<file path="src/rtl/sd_card_pkg.sv">
// sd_card_pkg: shared constants and state encoding for the SPI-mode SD card emulator.
//   Holds command indices, R1 response codes, the data start token, CRC constants
//   and the byte-level state machine encoding.
package sd_card_pkg;

   localparam int unsigned ADDR_W  = 24;
   localparam int unsigned BLK_W   = 15;   // arg[23:9]: block part of the byte address
   localparam int unsigned CNT_W   = 10;
   localparam int unsigned BUSY_W  = 8;

   localparam logic [5:0] CMD0  = 6'd0;
   localparam logic [5:0] CMD1  = 6'd1;
   localparam logic [5:0] CMD17 = 6'd17;

   localparam logic [7:0] R1_READY    = 8'h00;
   localparam logic [7:0] R1_IDLE     = 8'h01;
   localparam logic [7:0] R1_ILLEGAL  = 8'h04;
   localparam logic [7:0] R1_ILL_IDLE = 8'h05;
   localparam logic [7:0] TOKEN_START = 8'hFE;
   localparam logic [7:0] FILL_BYTE   = 8'hFF;

   localparam logic [15:0] CRC_POLY = 16'h1021;
   localparam logic [15:0] CRC_INIT = 16'h0000;

   typedef enum logic [2:0] {
      ST_IDLE, ST_CMD, ST_NCR, ST_R1, ST_DWAIT, ST_TOKEN, ST_DATA, ST_CRC
   } state_t;

endpackage

</file>
<file path="src/rtl/sd_crc16.sv">
// sd_crc16: byte-serial CRC16-CCITT (poly 0x1021, init 0x0000), MSB first.
//   i_clear : restart the checksum
//   i_en    : fold i_data into the checksum this clk
//   o_crc   : running checksum
module sd_crc16
   import sd_card_pkg::*;
(
   input  logic        clk,
   input  logic        reset,
   input  logic        i_clear,
   input  logic        i_en,
   input  logic [7:0]  i_data,
   output logic [15:0] o_crc
);

   logic [15:0] r_crc;

   function automatic logic [15:0] crc_byte(input logic [15:0] c, input logic [7:0] d);
      logic [15:0] r;
      r = c ^ {d, 8'h00};
      for (int i = 0; i < 8; i++)
         r = r[15] ? ({r[14:0], 1'b0} ^ CRC_POLY) : {r[14:0], 1'b0};
      return r;
   endfunction

   always_ff @(posedge clk or posedge reset) begin
      if (reset)        r_crc <= CRC_INIT;
      else if (i_clear) r_crc <= CRC_INIT;
      else if (i_en)    r_crc <= crc_byte(r_crc, i_data);
   end

   assign o_crc = r_crc;

endmodule

</file>
<file path="src/rtl/sd_card_emu.sv">
// sd_card_emu: SPI-mode SD card emulator answering CMD0, CMD1 and CMD17 single-block
// reads from an external byte-wide backing store.
//   clk, reset            : system clock, asynchronous active-high reset
//   spi_cs/clk/di, spi_do : host SPI bus (mode 0), sampled through 2-FF synchronizers
//   mem_address/read/data : backing store, data valid 1 clk after the read strobe
//   initialized           : set once CMD1 has answered 0x00
//   read_count            : CMD17 data blocks started (wraps)
// Build option SD_CARD_EMU_CRC_EN: real CRC16 on data blocks, otherwise 0xFFFF is sent.
module sd_card_emu
   import sd_card_pkg::*;
#(
   parameter int unsigned INIT_BUSY_COUNT = 2,
   parameter int unsigned DATA_DELAY      = 1
)(
   input  logic              clk,
   input  logic              reset,
   input  logic              spi_cs,
   input  logic              spi_clk,
   input  logic              spi_di,
   output logic              spi_do,
   output logic [ADDR_W-1:0] mem_address,
   output logic              mem_read,
   input  logic [7:0]        mem_data,
   output logic              initialized,
   output logic [7:0]        read_count
);

   logic [1:0]        r_cs_sync, r_clk_sync, r_di_sync;
   logic              r_clk_q;
   logic [2:0]        r_bit_cnt;
   logic [6:0]        r_rx;
   logic [7:0]        r_tx, r_tx_nxt, r_r1, r_read_cnt;
   state_t            r_state;
   logic [CNT_W-1:0]  r_cnt;
   logic [5:0]        r_cmd;
   logic [BLK_W-1:0]  r_blk;
   logic [BUSY_W-1:0] r_busy;
   logic              r_init, r_mem_read, r_rd_d;
   logic [ADDR_W-1:0] r_mem_addr;

   logic       w_cs, w_sclk, w_di, w_rise, w_fall, w_byte_done;
   logic [7:0] w_byte;
   logic [15:0] w_crc;

   // Input synchronizers; idle values keep the card deselected out of reset
   always_ff @(posedge clk or posedge reset) begin
      if (reset) begin
         r_cs_sync  <= 2'b11;
         r_clk_sync <= 2'b00;
         r_di_sync  <= 2'b11;
         r_clk_q    <= 1'b0;
      end else begin
         r_cs_sync  <= {r_cs_sync[0], spi_cs};
         r_clk_sync <= {r_clk_sync[0], spi_clk};
         r_di_sync  <= {r_di_sync[0], spi_di};
         r_clk_q    <= r_clk_sync[1];
      end
   end

   assign w_cs        = r_cs_sync[1];
   assign w_sclk      = r_clk_sync[1];
   assign w_di        = r_di_sync[1];
   assign w_rise      = w_sclk & ~r_clk_q;
   assign w_fall      = ~w_sclk & r_clk_q;
   assign w_byte      = {r_rx, w_di};
   assign w_byte_done = w_rise & (r_bit_cnt == 3'd7);

`ifdef SD_CARD_EMU_CRC_EN
   // Checksum restarts while the token goes out and folds in each fetched data byte
   sd_crc16 u_crc (
      .clk     (clk),
      .reset   (reset),
      .i_clear (r_state == ST_TOKEN),
      .i_en    (r_rd_d),
      .i_data  (mem_data),
      .o_crc   (w_crc)
   );
`else
   assign w_crc = 16'hFFFF;
`endif

   // Byte-level protocol FSM; r_state names the byte currently on the wire and
   // r_tx_nxt is the byte loaded on the falling edge that follows its 8th rising edge.
   always_ff @(posedge clk or posedge reset) begin
      if (reset) begin
         r_state    <= ST_IDLE;
         r_bit_cnt  <= 3'd0;
         r_rx       <= 7'd0;
         r_tx       <= FILL_BYTE;
         r_tx_nxt   <= FILL_BYTE;
         r_r1       <= FILL_BYTE;
         r_cnt      <= '0;
         r_cmd      <= 6'd0;
         r_blk      <= '0;
         r_busy     <= '0;
         r_init     <= 1'b0;
         r_read_cnt <= 8'd0;
         r_mem_read <= 1'b0;
         r_rd_d     <= 1'b0;
         r_mem_addr <= '0;
      end else begin
         r_mem_read <= 1'b0;
         r_rd_d     <= r_mem_read;
         if (w_cs) begin
            r_state   <= ST_IDLE;
            r_bit_cnt <= 3'd0;
            r_tx      <= FILL_BYTE;
            r_tx_nxt  <= FILL_BYTE;
            r_cnt     <= '0;
         end else begin
            if (r_rd_d) r_tx_nxt <= mem_data;
            if (w_fall) begin
               if (r_bit_cnt == 3'd0) r_tx <= r_tx_nxt;
               else                   r_tx <= {r_tx[6:0], 1'b1};
            end
            if (w_rise) begin
               r_rx      <= w_byte[6:0];
               r_bit_cnt <= r_bit_cnt + 3'd1;
            end
            if (w_byte_done) begin
               case (r_state)
                  ST_IDLE: if (w_byte[7:6] == 2'b01) begin
                     r_state <= ST_CMD;
                     r_cmd   <= w_byte[5:0];
                     r_cnt   <= CNT_W'(1);
                  end
                  ST_CMD: begin
                     if (r_cnt == CNT_W'(2)) r_blk[14:7] <= w_byte;
                     if (r_cnt == CNT_W'(3)) r_blk[6:0]  <= w_byte[7:1];
                     if (r_cnt == CNT_W'(5)) begin
                        r_state <= ST_NCR;
                        r_cnt   <= '0;
                        // Response and its side effects are decided once the frame is complete
                        case (r_cmd)
                           CMD0: begin
                              r_r1   <= R1_IDLE;
                              r_init <= 1'b0;
                              r_busy <= '0;
                           end
                           CMD1: if (r_busy < BUSY_W'(INIT_BUSY_COUNT)) begin
                              r_r1   <= R1_IDLE;
                              r_busy <= r_busy + BUSY_W'(1);
                           end else begin
                              r_r1   <= R1_READY;
                              r_init <= 1'b1;
                           end
                           CMD17:   r_r1 <= r_init ? R1_READY : R1_ILL_IDLE;
                           default: r_r1 <= R1_ILLEGAL | {7'd0, ~r_init};
                        endcase
                     end else begin
                        r_cnt <= r_cnt + CNT_W'(1);
                     end
                  end
                  ST_NCR: begin
                     r_state  <= ST_R1;
                     r_tx_nxt <= r_r1;
                  end
                  ST_R1: if (r_cmd == CMD17 && r_r1 == R1_READY) begin
                     r_cnt <= '0;
                     if (DATA_DELAY == 0) begin
                        r_state    <= ST_TOKEN;
                        r_tx_nxt   <= TOKEN_START;
                        r_read_cnt <= r_read_cnt + 8'd1;
                     end else begin
                        r_state  <= ST_DWAIT;
                        r_tx_nxt <= FILL_BYTE;
                     end
                  end else begin
                     r_state  <= ST_IDLE;
                     r_tx_nxt <= FILL_BYTE;
                  end
                  ST_DWAIT: if (r_cnt == CNT_W'(DATA_DELAY - 1)) begin
                     r_state    <= ST_TOKEN;
                     r_tx_nxt   <= TOKEN_START;
                     r_read_cnt <= r_read_cnt + 8'd1;
                  end else begin
                     r_cnt    <= r_cnt + CNT_W'(1);
                     r_tx_nxt <= FILL_BYTE;
                  end
                  ST_TOKEN: begin
                     r_state    <= ST_DATA;
                     r_cnt      <= '0;
                     r_mem_read <= 1'b1;
                     r_mem_addr <= {r_blk, 9'd0};
                  end
                  ST_DATA: if (r_cnt == CNT_W'(511)) begin
                     r_state  <= ST_CRC;
                     r_cnt    <= '0;
                     r_tx_nxt <= w_crc[15:8];
                  end else begin
                     r_cnt      <= r_cnt + CNT_W'(1);
                     r_mem_read <= 1'b1;
                     r_mem_addr <= {r_blk, 9'(r_cnt + CNT_W'(1))};
                  end
                  ST_CRC: if (r_cnt == '0) begin
                     r_cnt    <= CNT_W'(1);
                     r_tx_nxt <= w_crc[7:0];
                  end else begin
                     r_state  <= ST_IDLE;
                     r_tx_nxt <= FILL_BYTE;
                  end
                  default: r_state <= ST_IDLE;
               endcase
            end
         end
      end
   end

   assign spi_do      = r_tx[7];
   assign mem_address = r_mem_addr;
   assign mem_read    = r_mem_read;
   assign initialized = r_init;
   assign read_count  = r_read_cnt;

endmodule

</file>
<file path="config.mk">
export PLATFORM = ihp-sg13g2
export DESIGN_NAME = sd_card_emu
export DESIGN_NICKNAME = d
export VERILOG_FILES = /design/src/rtl/sd_card_pkg.sv /design/src/rtl/sd_crc16.sv /design/src/rtl/sd_card_emu.sv
export SDC_FILE = /design/constraint.sdc
export NUM_CORES = 1
export LEC_CHECK = 0
export ABC_AREA = 1
export BUFFER_PORTS_ARGS = -buffer_cell sg13g2_buf_2
export CORE_ASPECT_RATIO = 0.7
export CORE_MARGIN = 25
export CORE_UTILIZATION = 30
export DETAILED_ROUTE_END_ITERATION = 8
export SLEW_MARGIN = 20
export SYNTH_ARGS = -nofsm -noshare
export SYNTH_HDL_FRONTEND = slang
export SYNTH_HIERARCHICAL = 1
export SYNTH_SLANG_ARGS = --single-unit
</file>
<file path="constraint.sdc">
create_clock -name clk -period 2.62 [get_ports clk]
set_clock_uncertainty 0.05 [all_clocks]
set_input_delay 0.524 -clock clk [delete_from_list [all_inputs] [get_ports clk]]
set_output_delay 0.524 -clock clk [all_outputs]
set_load 0.03 [all_outputs]
</file>
==> results of run 1 <==
[worst reg2reg max path, stage delays in order, from the launching register on]
cell and delay (ps):
dfrbpq_1 300, inv_8 50, nor3_2 170, nand3_1 230
nor3_2 200, nand4_1 310, nand2_2 220, buf_1 260
mux2_2 230
[worst max-delay path by stage]
stage / start / endpoint / cells past startpoint / slack [ps]
global placement: r_cnt[2]$_DFFE_PP0P_ / mem_address[21]$_DFFE_PP0P_ / 8 / 620
floorplan: reset / initialized$_DFFE_PP0P_ / 1 / 850
CTS: r_cnt[2]$_DFFE_PP0P_ / mem_address[21]$_DFFE_PP0P_ / 8 / 500
detailed placement: r_cnt[2]$_DFFE_PP0P_ / mem_address[21]$_DFFE_PP0P_ / 8 / 500
global route: r_cnt[2]$_DFFE_PP0P_ / mem_address[21]$_DFFE_PP0P_ / 8 / 290
finish: r_cnt[2]$_DFFE_PP0P_ / mem_address[21]$_DFFE_PP0P_ / 8 / 460
[power by group]
group / switching (µW) / internal, µW
Sequential: 32.2 / 2420
Clock: 706 / 1820
Combinational: 159 / 66.0
Total: 897 / 4310
[area by class of cell]
class,count,share of cell area (%)
flip-flops and latches,113,48.1
repair buffers,89,6.39
clock buffers,49,13.1
clock inverters,15,0.710
multi-input cells,356,28.4
inverters,66,3.26
[Yosys cell counts (all sizes together)]
library cell,number
nor2,42
o21ai,80
dfrbpq,113
nor3,12
inv,66
nand3b,1
nand3,27
buf,24
and2,2
xor2,1
xnor2,9
nand2,92
mux2,15
nor4,2
nand4,3
nand2b,5
a21o,3
a21oi,41
nor2b,18
a221oi,2
and3,1
[state kept, by name (all words and copies together), names as in the netlist, 3 cells and up]
signal       cells
r_rx             7
mem_address     24
r_cmd            6
r_r1             3
r_cnt           10
read_count       8
r_tx             8
r_state          3
r_busy           8
r_bit_cnt        3
r_tx_nxt         8
r_blk           15
[stage by stage]
step	hold slack, ps	util, %
detailed placement	135	31.7
floorplan	134	-
finish	144	36.8
global route	143	36.8
global placement	135	31.7
CTS	135	36.8
[metal layers]
metal	up-vias	track usage [%]	wire, µm
Metal4	0	0.0335	195
Metal5	-	0	0
Metal3	46	7.70	8070
Metal2	1775	9.92	8230
Metal1	2167	-	-
[logic make-up after synthesis]
| logic type | Yosys count | share of synthesized area (%) |
|---|---|---|
| buffers and inverters | 90 | 7.47 |
| multiplexers | 15 | 2.94 |
| XOR/XNOR | 10 | 1.52 |
| AND/OR/NAND/NOR | 205 | 17.7 |
| flip-flops | 113 | 58.1 |
| AO/OA/AOI/OAI | 126 | 12.2 |
==> run_results.csv, run 1 <==
group,metric,value,unit
yosys,syn_inst,559,
clock_tree,hold_buffers,0,
timing,period_share,82.5,%
yosys,synthTopCellsByArea,"dfrbpq_1 58%, o21ai_1 7.6%, nand2_1 6.8%, a21oi_1 3.9%, inv_1 3.7%",
timing,finalCriticalPeriod,2160,ps
grt,grt_pass1_vias,4209,
die,ioPinCount,48,
die,initial_utilization,30.4,%
clock_tree,cts_inserted_buffers,49,
finish,final_nets,688,
die,chipWidth,263,µm
timing,finalMaxSlewViolations,0,
grt,grt_max_degree,17,
setup_path,reg2regPathDepth,8,
finish,layout-drive-gt1-share,16.6,%
grt,grt_pass1_wl,26700,µm
outcome,status,"finished with violations",
die,fp.coreArea,31300,µm²
finish,antenna_cells,0,
die,taps,0,
place,port_buffers,47,
clock_tree,cts_setup_buffers,0,
worst_hold_path,hold-path-cell-count,0,
route,postRouteAntennaNets,0,
place,hpwl,11900,µm
place,place_ws,502,ps
place,gp_congestion,0.496,
setup_path,cp.arrival,2350,ps
route,drt_iter0_markers,158,
outcome,failed_checks,"fanout limit",
route,routed_via_density,5.80,
route,drt_pass1_iterations,4,
finish,fin_area,11500,µm²
timing,max_freq,463,MHz
setup_path,r2r_slack,460,ps
die,chipHeight,199,µm
setup_path,critPathCaptureType,"flip-flop",
clock_tree,clock_path_buffers,3,
route,wl,16500,µm
route,vias,3988,
grt,gr-total-overflow,0,
timing,tns,0,ps
setup_path,path_buf_inv,2,
setup_path,path_cells,"inv_8, nor3_2, nand3_1, nor3_2, nand4_1, nand2_2, buf_1, mux2_2",
finish,area_growth,20.8,%
setup_path,cp.required,2810,ps
timing,max_slew_margin,79.6,%
finish,final.fill_count,1972,
worst_hold_path,hold_class,"reg2reg",
die,die-area,52300,µm²
grt,grt_usage,4.36,%
clock_tree,clock-root-buffer,"buf_8",
yosys,synth_area_per_cell,17.0,µm²
clock_tree,ctsResizeCount,0,
grt,grt_antenna_before_repair,0,
die,num_rows,39,
setup_path,critPathKind,"reg2reg",
timing,setup_slack,459,ps
yosys,synth_cell_types,32,
timing,rsz0062_at_grt,"no",
yosys,synth_area,9520,µm²
setup_path,crit_fanout,8,
timing,hold_viol_final,0,
yosys,yosysWarnings,3,
worst_hold_path,min_from,"r_cs_sync[0]$_DFF_PP1_",
route,drc_errors,0,
yosys,synth_top_area_cell,"dfrbpq_1",
yosys,synth_top_area_share,58.1,%
yosys,ys_ff_latch,113,
setup_path,max_stage_delay,310,ps
timing,drv_fanout,1,
worst_hold_path,hold-path-endpoint,"r_cs_sync[1]$_DFF_PP1_",
route,wl_per_cell,24.0,µm
yosys,synthesis.nets,572,
power,leakagePower,1.31,µW
setup_path,cpMostUsedCell,"nor3_2",
setup_path,reg2reg_to,"mem_address[21]$_DFFE_PP0P_",
clock_tree,ctsHtreeMaxLevel,5,
job,max_cap_violations,0,
place,place_area,9920,µm²
timing,setup_violations,0,
setup_path,cp_slowest_cell,"nand4_1",
clock_tree,clock_sinks,113,
power,p_per_area,452,nW/µm²
finish,regArea,5540,µm²
place,dp.cells,624,
setup_path,reg2reg_from,"r_cnt[2]$_DFFE_PP0P_",
setup_path,crit_family,"simple AND/OR/NAND/NOR gates",
yosys,seq_area_frac_synth,58.1,%
finish,final_common_cell,"dfrbpq_1",
finish,multi_input_area,3270,µm²
clock_tree,insertion_delay,380,ps
setup_path,cp-start-kind,"flip-flop",
finish,layout_common_cells,"113 x dfrbpq_1, 89 x nand2_1, 80 x o21ai_1",
power,peakVddDrop,3710,µV
finish,finalNonFillerCells,688,
power,power,5210,µW
timing,tightest_slew,512,ps
clock_tree,cts_tree,"built",
clock_tree,clkTransAtPathRegs,20,ps
Note: power is estimated with default switching activity, not from simulation.
==> run 2, diff against run 1 <==
--- a/config.mk
+++ b/config.mk
@@ -5,7 +5,7 @@
 export SDC_FILE = /design/constraint.sdc
 export NUM_CORES = 1
 export LEC_CHECK = 0
-export ABC_AREA = 1
+export ABC_AREA = 0
 export BUFFER_PORTS_ARGS = -buffer_cell sg13g2_buf_2
 export CORE_ASPECT_RATIO = 0.7
 export CORE_MARGIN = 25
==> constraint.sdc (replaced) <==
create_clock -name clk -period 2.25 [get_ports clk]
set_clock_uncertainty 0.05 [all_clocks]
set_input_delay 0.45 -clock clk [delete_from_list [all_inputs] [get_ports clk]]
set_output_delay 0.45 -clock clk [all_outputs]
set_load 0.03 [all_outputs]
==> run_results.csv, run 2 <==
group,metric,value,unit
clock_tree,clkTransAtPathRegs,20,ps
route,drt_pass1_iterations,4,
clock_tree,cts_tree,"built",
timing,max_freq,546,MHz
yosys,synth_cell_types,34,
outcome,failed_checks,"fanout limit",
setup_path,reg2reg_from,"r_cnt[2]$_DFFE_PP0P_",
setup_path,crit_fanout,8,
place,hpwl,12700,µm
worst_hold_path,hold-path-cell-count,1,
yosys,synth_top_area_share,57.8,%
outcome,status,"finished with violations",
grt,gr-total-overflow,0,
setup_path,reg2regPathDepth,7,
setup_path,cp-start-kind,"flip-flop",
timing,setup_violations,0,
clock_tree,clock-root-buffer,"buf_8",
route,wl_metal2,9000,µm
grt,grt_usage,4.51,%
timing,drv_fanout,1,
die,chipHeight,200,µm
yosys,synth_area_per_cell,19.7,µm²
timing,finalCriticalPeriod,1830,ps
setup_path,r2r_slack,420,ps
route,drc_errors,0,
setup_path,reg2reg_to,"mem_address[2]$_DFFE_PP0P_",
route,routed_via_density,6.35,
route,top_layer,"Metal5",
yosys,yosysMostFrequentCell,"dfrbpq_1",
grt,grt_antenna_before_repair,0,
job,max_cap_violations,0,
grt,grt_pass1_vias,4116,
yosys,yosysWarnings,3,
timing,rsz0062_at_grt,"no",
finish,largest_register_ffs,24,
clock_tree,clock_path_buffers,3,
place,port_buffers,47,
die,die-area,52600,µm²
finish,final_nets,595,
route,wl_metal4,412,µm
place,dp.cells,531,
setup_path,critPathCaptureType,"flip-flop",
die,initial_utilization,30.5,%
clock_tree,ctsHtreeMaxLevel,5,
setup_path,path_cells,"nand3_1, nor4_2, o21ai_1, nand3_1, buf_1, buf_1, a21o_1",
clock_tree,cts_inserted_buffers,49,
worst_hold_path,hold_class,"in2reg",
clock_tree,clock_sinks,113,
finish,area_growth,19.0,%
timing,max_slew_margin,74.5,%
timing,tightest_slew,640,ps
yosys,syn_inst,486,
yosys,synthFlopType,"dfrbpq_1",
finish,layout-drive-gt1-share,17.6,%
finish,layout_common_cells,"113 x dfrbpq_1, 48 x mux2_1, 47 x buf_2",
timing,tns,0,ps
yosys,synthesis.nets,499,
timing,hold_viol_final,0,
route,postRouteAntennaNets,0,
yosys,synth_top_area_cell,"dfrbpq_1",
die,num_rows,39,
route,vias,3777,
die,fp.coreArea,31400,µm²
worst_hold_path,min_from,"spi_clk",
power,p_per_area,523,nW/µm²
finish,finalNonFillerCells,595,
timing,finalMaxSlewViolations,0,
finish,final_common_cell,"dfrbpq_1",
die,taps,0,
yosys,ys_ff_latch,113,
grt,grt_max_degree,17,
yosys,synth_area,9580,µm²
grt,grt_pass1_wl,27800,µm
setup_path,max_stage_delay,280,ps
yosys,ys_top_cells_by_count,"113 x dfrbpq_1, 48 x mux2_1, 42 x o21ai_1",
route,wl,17200,µm
yosys,synthTopCellsByArea,"dfrbpq_1 58%, mux2_1 9.1%, o21ai_1 4.0%, nand2_1 2.3%, xnor2_1 2.1%",
clock_tree,cts_setup_buffers,0,
clock_tree,insertion_delay,360,ps
setup_path,cp_slowest_cell,"nor4_2",
yosys,seq_area_frac_synth,57.8,%
route,drt_iter0_markers,223,
power,leakagePower,1.33,µW
route,wl_per_cell,29.0,µm
finish,antenna_cells,0,
worst_hold_path,hold-path-endpoint,"r_clk_sync[0]$_DFF_PP0_",
setup_path,cp.arrival,2010,ps
clock_tree,ctsResizeCount,0,
timing,period_share,81.4,%
setup_path,cp.required,2430,ps
route,wl_metal3,7790,µm
setup_path,critPathKind,"reg2reg",
die,ioPinCount,48,
power,peakVddDrop,6620,µV
die,chipWidth,264,µm
place,gp_congestion,0.474,
clock_tree,hold_buffers,0,
[run 2: cell count changes in the layout (fill, tap and decap cells not counted), sizes merged, moves of 6 or more]
cell    delta
nor3       +6
nor2      -14
inv       -43
mux2      +33
nand3     -10
a21oi     -23
a22oi     +10
nand2     -62
nand2b     +8
a21o       +9
o21ai     -38
[run 2: cell families (layout without fill, tap and decap cells)]
family	after synthesis	in the layout	synth area share (%)
flops	113	113	57.8
mux	48	48	9.09
compound gates	84	84	8.71
simple gates	158	158	15.3
buf+inv	64	173	6.25
xor+xnor	19	19	2.88
[run 2: report_power, final]
| part | internal, µW | total [µW] | switching [µW] |
|---|---|---|---|
| clock network | 2120 | 2940 | 818 |
| logic | 74.7 | 170 | 95.5 |
| registers | 2800 | 2860 | 55.2 |
[run 2: through the flow]
stage | util (%) | setup WS (ps) | area [µm²] | power [µW] | hold WS (ps)
global route | 36.3 | 266 | 11400 | 6150 | 92.1
CTS | 36.3 | 432 | 11400 | 6000 | 119
finish | 36.3 | 420 | 11400 | 5970 | 130
global placement | 31.2 | 578 | 9820 | 3040 | 136
detailed placement | 31.2 | 428 | 9820 | 3050 | 134
floorplan | - | 552 | 9580 | 2990 | 134
[run 2: layer usage]
metal | track usage [%] | vias up
Metal1 | - | 1964
Metal2 | 11.0 | 1745
Metal3 | 7.41 | 65
Metal4 | 0.0167 | 3
Metal5 | 0 | -
[run 2: worst max-delay path by stage]
stage                               from                         end  slack, ps  depth (start not counted)
floorplan                          reset     initialized$_DFFE_PP0P_        550                          1
global placement    r_cmd[5]$_DFFE_PP0P_        r_cnt[3]$_DFFE_PP0P_        580                          7
detailed placement  r_cnt[2]$_DFFE_PP0P_  mem_address[2]$_DFFE_PP0P_        430                          7
CTS                 r_cnt[2]$_DFFE_PP0P_  mem_address[2]$_DFFE_PP0P_        430                          7
global route        r_cnt[2]$_DFFE_PP0P_  mem_address[4]$_DFFE_PP0P_        270                          7
finish              r_cnt[2]$_DFFE_PP0P_  mem_address[2]$_DFFE_PP0P_        420                          7
[run 2: area by class of cell]
| type | count | area [µm²] |
|---|---|---|
| Sequential cell | 113 | 5540 |
| Timing Repair Buffer | 86 | 709 |
| Inverter | 23 | 127 |
| Clock inverter | 15 | 81.6 |
| Multi-Input combinational cell | 309 | 3450 |
| Fill cell | 1945 | 20000 |
| Clock buffer | 49 | 1500 |
[run 2: worst max-delay path, delay by kind of cell, from the launching register on]
family          cells  cell delay [ps]
buf+inv             2              390
compound gates      2              260
flops               1              270
simple gates        3              730
==> run 3, diff against run 2 <==
==> constraint.sdc (replaced) <==
create_clock -name clk -period 1.73 [get_ports clk]
set_clock_uncertainty 0.05 [all_clocks]
set_input_delay 0.346 -clock clk [delete_from_list [all_inputs] [get_ports clk]]
set_output_delay 0.346 -clock clk [all_outputs]
set_load 0.03 [all_outputs]
==> run_results.csv, run 3 (synthesis results as in run 2) <==
group,metric,value,unit
grt,gr-total-overflow,0,
route,routed_via_density,6.27,
clock_tree,cts_inserted_buffers,49,
finish,antenna_cells,0,
setup_path,reg2regPathDepth,8,
finish,final_nets,608,
place,place_ws,152,ps
clock_tree,ctsHtreeMaxLevel,5,
route,drt_iter0_markers,132,
setup_path,cp.arrival,1760,ps
finish,final.fill_count,1949,
die,die-area,52600,µm²
timing,finalMaxSlewViolations,0,
setup_path,endpoint,"r_cnt[4]$_DFFE_PP0P_",
timing,hold_slack,41.8,ps
power,internal_power,6500,µW
timing,max_slew_margin,86.0,%
setup_path,crit_fanout,8,
job,max_cap_violations,0,
die,chipWidth,264,µm
route,wl,17300,µm
setup_path,reg2reg_from,"r_cnt[4]$_DFFE_PP0P_",
place,port_buffers,47,
place,dp.cells,541,
timing,hold_viol_final,0,
finish,layout-drive-gt1-share,18.3,%
setup_path,critPathCaptureType,"flip-flop",
clock_tree,insertion_delay,370,ps
setup_path,crit_path_start,"r_cnt[4]$_DFFE_PP0P_",
power,pwr-share-seq,47.7,%
grt,grt_usage,4.51,%
power,switching_share,16.6,%
outcome,failed_checks,"fanout limit",
setup_path,r2r_slack,140,ps
grt,grt_pass1_vias,4078,
timing,drv_fanout,1,
finish,finalNonFillerCells,608,
setup_path,cp-start-kind,"flip-flop",
die,ioPinCount,48,
route,vias,3814,
place,hpwl,12400,µm
finish,largest_register_ffs,24,
power,power,7800,µW
grt,grt_max_degree,17,
power,p_sw,1290,µW
power,p_per_area,677,nW/µm²
finish,final_common_cell,"dfrbpq_1",
power,p_clk_share,49.5,%
timing,period_share,91.8,%
clock_tree,clock-root-buffer,"buf_8",
route,postRouteAntennaNets,0,
power,leakagePower,1.32,µW
die,chipHeight,200,µm
grt,grt_antenna_before_repair,0,
clock_tree,cts_tree,"built",
setup_path,reg2reg_to,"r_cnt[4]$_DFFE_PP0P_",
route,wl_per_cell,28.5,µm
timing,finalCriticalPeriod,1590,ps
die,fp.coreArea,31400,µm²
timing,tightest_slew,352,ps
finish,utilization,36.7,%
finish,area_growth,20.2,%
worst_hold_path,hold_class,"in2reg",
timing,setup_slack,142,ps
power,peakVddDrop,11100,µV
grt,grt_pass1_wl,27500,µm
timing,rsz0062_at_grt,"yes",
die,taps,0,
clock_tree,clock_sinks,113,
die,num_rows,39,
timing,setup_violations,0,
timing,max_freq,630,MHz
setup_path,critPathKind,"reg2reg",
place,gp_congestion,0.473,
finish,layout_common_cells,"113 x dfrbpq_1, 52 x buf_2, 48 x mux2_1",
die,initial_utilization,30.5,%
outcome,status,"finished with violations",
route,drc_errors,0,
setup_path,cp.required,1900,ps
route,drt_pass1_iterations,4,
clock_tree,clkTransAtPathRegs,20,ps
clock_tree,clock_path_buffers,3,
power,comb_power_share,2.9,%
[run 3: metrics by stage]
stage / TNS, ps / area, µm²
final: 0 / 11500
after detailed placement: 0 / 9900
after global placement: 0 / 9900
after floorplan: 0 / 9580
after CTS: 0 / 11500
after global routing: -21.2 / 11500
[run 3: cell type report]
cell class,count,area [µm²],area share [%]
flip-flops and latches,113,5540,48.1
multi-input cells,309,3450,29.9
clock buffers,49,1500,13.1
repair buffers,99,822,7.13
inverters,23,127,1.10
clock inverters,15,81.6,0.709
[run 3: how the worst min path moves through the flow]
stage	start	to	slack, ps	depth (start not counted)
after floorplan	r_clk_sync[0]$_DFF_PP0_	r_clk_sync[1]$_DFF_PP0_	130	0
after global placement	r_di_sync[0]$_DFF_PP1_	r_di_sync[1]$_DFF_PP1_	140	0
after detailed placement	r_clk_sync[0]$_DFF_PP0_	r_clk_sync[1]$_DFF_PP0_	140	0
after CTS	spi_cs	r_cs_sync[0]$_DFF_PP1_	20	2
after global routing	spi_cs	r_cs_sync[0]$_DFF_PP1_	4	2
final	spi_cs	r_cs_sync[0]$_DFF_PP1_	40	2
[run 3: worst max-delay path, cell delays in order, from the launching register on]
cell	delay [ps]
dfrbpq_1	240
nor4_2	240
nand3_1	210
a22oi_1	120
nand3_1	130
buf_2	130
buf_2	140
o21ai_1	120
o21ai_1	80
[run 3: what timing repair did]
item                                   CTS  global route
endpoints found under the hold margin    1             0
hold buffers                             1             0
gates resized for setup                  0             1
setup endpoints to repair                0             8
setup buffers                            0             2
[run 3: per-layer routing]
layer / vias up / global-route usage, % / wire [µm]
Metal5: - / 0 / 10
Metal4: 2 / 0 / 237
Metal3: 63 / 7.33 / 7770
Metal2: 1754 / 11.1 / 9290
Metal1: 1995 / - / -
[run 3: power by group through the flow]
stage	sequential (µW)	clock, µW	combinational [µW]
finish	3720	3860	223
global route	3730	4040	248
CTS	3720	3890	222
detailed placement	3750	0	219
global placement	3740	0	213
floorplan	3710	0	178
